==> config.mk <==
export PLATFORM = asap7
export DESIGN_NAME = kp_midi_voice_ctrl
export DESIGN_NICKNAME = d
export VERILOG_FILES = /design/src/rtl/kp_midi_voice_ctrl.sv
export SDC_FILE = /design/constraint.sdc
export NUM_CORES = 1
export LEC_CHECK = 0
export ABC_CLOCK_PERIOD_IN_PS = 640
export CAP_MARGIN = 30
export CORE_MARGIN = 1.2
export CORE_UTILIZATION = 45
export CORNER = WC
export CTS_BUF_LIST = BUFx8_ASAP7_75t_R BUFx16f_ASAP7_75t_R
export DETAILED_ROUTE_END_ITERATION = 7
export DONT_BUFFER_PORTS = 1
export PLACE_DENSITY = 0.68
export SLEW_MARGIN = 20
export SYNTH_ARGS = -nofsm -noshare
export SYNTH_HDL_FRONTEND = slang
export SYNTH_SLANG_ARGS = --single-unit
==> constraint.sdc <==
# times in ps, capacitances in fF
create_clock -name a_clk -period 640 [get_ports a_clk]
set_input_delay 32 -clock a_clk [delete_from_list [all_inputs] [get_ports a_clk]]
set_output_delay 32 -clock a_clk [all_outputs]
set_load 3 [all_outputs]
==> src/rtl/kp_midi_voice_ctrl.sv <==
// MIDI note-on front end for the Karplus-Strong voice: parses the byte stream and drives trig/velocity/delay_length.
// Define KP_MIDI_OMNI_EN to accept voice messages on every channel instead of MIDI_CH only.
module kp_midi_voice_ctrl #(
  parameter int MIDI_CH   = 0,
  parameter int TRIG_HOLD = 8,
  parameter int TRIG_GAP  = 8
) (
  input  logic       a_clk,
  input  logic       reset_n,
  input  logic [7:0] rx_data,
  input  logic       rx_valid,
  output logic       trig,
  output logic [6:0] velocity,
  output logic [9:0] delay_length,
  output logic [6:0] note,
  output logic       note_active,
  output logic       ev_drop
);

  localparam int CMAX = (TRIG_HOLD > TRIG_GAP) ? TRIG_HOLD : TRIG_GAP;
  localparam int CW   = $clog2(CMAX + 1);

  typedef enum logic [2:0] {IDLE, CALC, OUT, HOLD, GAP} state_t;

  // parser state
  logic       rs_vld, rs_on, in_data2;
  logic [6:0] d1_note;

  logic ch_ok, is_rt, is_voice, msg_done, msg_on, msg_off;

`ifdef KP_MIDI_OMNI_EN
  assign ch_ok = 1'b1;
`else
  assign ch_ok = (rx_data[3:0] == MIDI_CH[3:0]);
`endif

  assign is_rt    = (rx_data[7:3] == 5'b11111);
  assign is_voice = (rx_data[7:5] == 3'b100) && ch_ok;
  assign msg_done = rx_valid && !rx_data[7] && rs_vld && in_data2;
  assign msg_on   = msg_done && rs_on && (rx_data[6:0] != 7'd0);
  assign msg_off  = msg_done && !msg_on;

  always_ff @(posedge a_clk) begin
    if (!reset_n) begin
      rs_vld   <= 1'b0;
      rs_on    <= 1'b0;
      in_data2 <= 1'b0;
      d1_note  <= '0;
    end else if (rx_valid) begin
      if (rx_data[7]) begin
        if (!is_rt) begin
          rs_vld   <= is_voice;
          rs_on    <= rx_data[4];
          in_data2 <= 1'b0;
        end
      end else if (rs_vld) begin
        if (!in_data2) d1_note <= rx_data[6:0];
        in_data2 <= !in_data2;
      end
    end
  end

  // strike engine and pending slot
  state_t         state;
  logic           pend_vld;
  logic [6:0]     pend_note, pend_vel, cur_note, cur_vel, w;
  logic [2:0]     oct;
  logic [CW-1:0]  cnt;
  logic [9:0]     period, dl_next;

  // one-octave period table, C3..B3 at 96 kHz
  always_comb begin
    period = 10'd734;
    case (w)
      7'd48: period = 10'd734;
      7'd49: period = 10'd693;
      7'd50: period = 10'd654;
      7'd51: period = 10'd617;
      7'd52: period = 10'd582;
      7'd53: period = 10'd550;
      7'd54: period = 10'd519;
      7'd55: period = 10'd490;
      7'd56: period = 10'd462;
      7'd57: period = 10'd436;
      7'd58: period = 10'd412;
      7'd59: period = 10'd389;
      default: period = 10'd734;
    endcase
    dl_next = (period >> oct) - 10'd1;
  end

  always_ff @(posedge a_clk) begin
    if (!reset_n) begin
      state        <= IDLE;
      trig         <= 1'b1;
      velocity     <= '0;
      delay_length <= '0;
      note         <= '0;
      note_active  <= 1'b0;
      ev_drop      <= 1'b0;
      pend_vld     <= 1'b0;
      pend_note    <= '0;
      pend_vel     <= '0;
      cur_note     <= '0;
      cur_vel      <= '0;
      w            <= '0;
      oct          <= '0;
      cnt          <= '0;
    end else begin
      ev_drop <= 1'b0;
      if (msg_off && d1_note == note) note_active <= 1'b0;
      case (state)
        IDLE: if (pend_vld) begin
          pend_vld <= 1'b0;
          w        <= pend_note;
          cur_note <= pend_note;
          cur_vel  <= pend_vel;
          oct      <= '0;
          state    <= CALC;
        end
        // outputs register on the edge into OUT, so OUT is the first low cycle
        CALC: if (w < 7'd48) begin
          w <= w + 7'd12;
        end else if (w >= 7'd60) begin
          w   <= w - 7'd12;
          oct <= oct + 3'd1;
        end else begin
          velocity     <= cur_vel;
          note         <= cur_note;
          delay_length <= dl_next;
          note_active  <= 1'b1;
          trig         <= 1'b0;
          cnt          <= CW'(1);
          state        <= OUT;
        end
        OUT, HOLD: if (cnt == CW'(TRIG_HOLD)) begin
          trig  <= 1'b1;
          cnt   <= CW'(1);
          state <= GAP;
        end else begin
          cnt   <= cnt + CW'(1);
          state <= HOLD;
        end
        GAP: if (cnt == CW'(TRIG_GAP)) state <= IDLE;
             else cnt <= cnt + CW'(1);
        default: state <= IDLE;
      endcase
      // a new note-on lands after any IDLE consume so it is never lost
      if (msg_on) begin
        pend_vld  <= 1'b1;
        pend_note <= d1_note;
        pend_vel  <= rx_data[6:0];
        ev_drop   <= pend_vld && (state != IDLE);
      end
    end
  end

endmodule

==> impl_results.md <==
* Port buffer count at 0
* Detailed-route vias per instance at approximately 7.2
* Die H at between 10 and 15 um
* Drt pass-1 iters at 4
* I/O pin count at 38
* F_max at 1670 MHz
* Clock Tree Buf Depth at 2
* Slew @ Worst Pin at around 190 ps
* Wl on M2 at between 500 and 600 um
* CP dominant cell by count: AO211x2
* Area contributors post-synth: DFFHQNx1 (35%), OA211x2 (10%), BUFx2 (7.4%)
* Critical path class: register to register
* Sequential Area at 24.2 um^2
* Number of diodes at 0
* Outcome: finished, final reports clean
* Most common cell in the synthesized netlist: DFFHQNx1
* Sink Count at 83
* Ys flop type: DFFHQNx1
* CTS tree: built
* # rows at between 40 and 50
* Fin. Hold Viols at 0
* RSZ-0062 raised after global routing: no
* Hold Crit Class: primary input to register
* Via count at 4526
* Total Neg Setup Slack at 0 ps
* Largest net degree at the start of global routing at 72
* Setup Fix Bufs, Post-CTS at 0
* Layout fillers at a little over 700
* Post-layout nets at between 500 and 600
* Period utilisation layout at 93.6%
* Syn. warnings at 1
* Die Wd at ~15 um
* H-Tree Depth at 3
* Largest stage delay on the critical path at between 100 and 150 ps
* Final HPWL DP at 876 um
* Clock Latency Late Sink at approximately 80 ps
* Worst path bufs/invs at 2
* Worst slack on hold paths at 3.62 ps
* CTS clk-pin slew, worst paths at between 20 and 30 ps
* Synthesized netlist cell count at roughly 580
* Share of cells above drive strength 1 at 32.9%
* M3 routed WL at about 570 um
* WP data required at 712 ps
* PD cells at roughly 3400 mW/mm^2
* Max FO, Critical Path at 11
* M4 wire len at between 100 and 150 um
* Clock Skew at around 6.9 ps
* Final slew viol count at 0
* Global-route usage over all layers at 6.83%
* Largest area contributor in the netlist: DFFHQNx1
* Synthesized area at 69.5 um^2
* Tmin final at ~600 ps
* Utilization after layout at a little under half
* Worst setup SP type: register
* DIE AREA at 220 um^2
* Routed len/inst at 1.94 um
* Initial cell density of the core at between 40% and 50%
* Via count of the first global-routing pass at 4112
* Hold Crit Start: rx_data[6]
* Routed wire length at about 1.2 mm
* Critical path's top delay family: compound AO/OA/AOI/OAI gates
* Beginning of the critical path: w[2]$_SDFFE_PN0P_
* Ys async rst share at 0%
* Yosys top cell area share at between 30% and 40%
* CTS root buf: BUFx8
* Routability cong. at 0.579
* Reg-to-Reg Start: w[2]$_SDFFE_PN0P_
* Crit path cell chain: BUFx2 > INVx1 > AND5x1 > OA33x2 > AO32x1 > AO211x2 > AO211x2 > OA211x2 > AO221x2
* VDD IR max at roughly 0.0013 V
* Mapped Nets at just under 600
* Worst setup EP type: register
* CTS buffer count at 9
* Yosys reg bits at 83
* Initial DRC Count at between 100 and 150
* Sequential fraction of the synthesis area at between 30% and 40%
* Synth cell types at 41
* Rel. slew slack at between 30% and 40%
* CTS Hold Bufs at 11
* Final setup fails at 0
* DRC Markers at 0
* Worst path arrival time at 671 ps
* Area Growth Syn to Fin at 1.05%
* Leak at 988 nW
* Critical Path Slowest Stage Cell: DFFHQNx1
* Grt ovf at 0
* First-pass GRT wire length at around 2.0 mm
* Final antenna-violating net count at 0
* Max-Cap Viols at 0
* Area of the multi-input gates at between 30 and 40 um^2
* Top cells by count, synth: DFFHQNx1 (83), INVx1 (76), BUFx2 (71)
* Mean Syn Cell Area at about 0.12 um^2
* Core Region at around 150 um^2
[path summary, 6_finish.rpt]
kind / end / slack (ps) / cells after the start
hold / removal: pend_vel[4]$_SDFFE_PN0P_ / 4 / 3
setup / recovery: delay_length[5]$_SDFFE_PN0P_ / 41 / 9
setup reg to reg: delay_length[5]$_SDFFE_PN0P_ / 41 / 9
hold reg to reg: cur_note[1]$_SDFFE_PN0P_ / 82 / 1
[where the power goes]
| group | total [mW] | internal, mW | switching, mW |
|---|---|---|---|
| Sequential | 0.122 | 0.122 | 0.000499 |
| Clock | 0.108 | 0.0639 | 0.0443 |
| Combinational | 0.00621 | 0.00232 | 0.00317 |
| Total | 0.237 | 0.188 | 0.0480 |
[layer usage]
layer / global-route usage [%] / part of all wire (%)
M3: 13.1 / 47
M7: 0 / 0
M4: 2.47 / 9.4
M2: 15.8 / 41
M5: 1.83 / 2.1
M6: 0 / 0
[sequential cells by signal, indices dropped and copies added (netlist names), 3 cells and up]
register and flops:
w 7, delay_length 10, cnt 4, cur_vel 7, pend_note 7, state 3
d1_note 7, cur_note 7, oct 3, note 7, pend_vel 7, velocity 7
[layout by cell type, fill, tap and decap left out, types with 2 or more instances in the layout]
cell type / synthesis / routed
OAI22x1: 3 / 3
NAND2x1: 56 / 56
XNOR2x2: 4 / 4
OR2x2: 5 / 5
OA22x2: 3 / 3
AOI21x1: 9 / 9
BUFx2: 71 / 25
OR5x1: 2 / 2
AND2x2: 24 / 24
DFFHQNx1: 83 / 83
XOR2x2: 7 / 7
INVx1: 76 / 76
AOI211x1: 5 / 5
OA21x2: 22 / 22
OR3x1: 22 / 22
AO21x1: 33 / 33
INVx5: 0 / 2
OA211x2: 60 / 60
OR4x2: 2 / 2
OR4x1: 4 / 4
OAI21x1: 4 / 4
NOR2x1: 23 / 23
AO211x2: 3 / 3
AND3x1: 17 / 17
AND4x1: 10 / 10
BUFx16f: 0 / 2
BUFx8: 0 / 11
AND5x1: 6 / 6
AO221x1: 2 / 2
[metrics by stage]
| stage | std cells | cell area, um^2 | setup WS (ps) | power [mW] |
|---|---|---|---|---|
| floorplan | 579 | 69.5 | 77.8 | 0.132 |
| global placement | 601 | 66.6 | 58.3 | 0.130 |
| detailed placement | 601 | 66.6 | 50.0 | 0.130 |
| CTS | 628 | 70.3 | 44.1 | 0.238 |
| global route | 628 | 70.3 | 17.7 | 0.242 |
| finish | 628 | 70.3 | 40.8 | 0.237 |
[worst reg2reg max path, delay by kind of cell, from the launching register on]
family | cells | stage delay, ps
AND/OR/NAND/NOR | 1 | 49
flip-flops | 1 | 106
AO/OA/AOI/OAI | 6 | 324
buffers and inverters | 2 | 112
[cell families (layout without fill, tap and decap cells)]
family,count (synthesis),count (layout),share of synthesized area (%)
and+or+nand+nor,174,174,22.8
buffers and inverters,159,118,14.4
xor gates and xnor gates,12,12,2.79
AOI/OAI and AO/OA,150,150,24.9
adders and majority gates,1,1,0.294
DFF,83,83,34.8
[area by class of cell]
type / instances / area share [%]
clock inverter: 3 / 0.374
clock buffer: 13 / 3.65
timing repair buffer: 26 / 2.80
tap: 90 / 3.74
sequential: 83 / 34.4
multi-input combinational: 337 / 50.3
inverter: 76 / 4.73
Power figures use the tool's default switching activity.
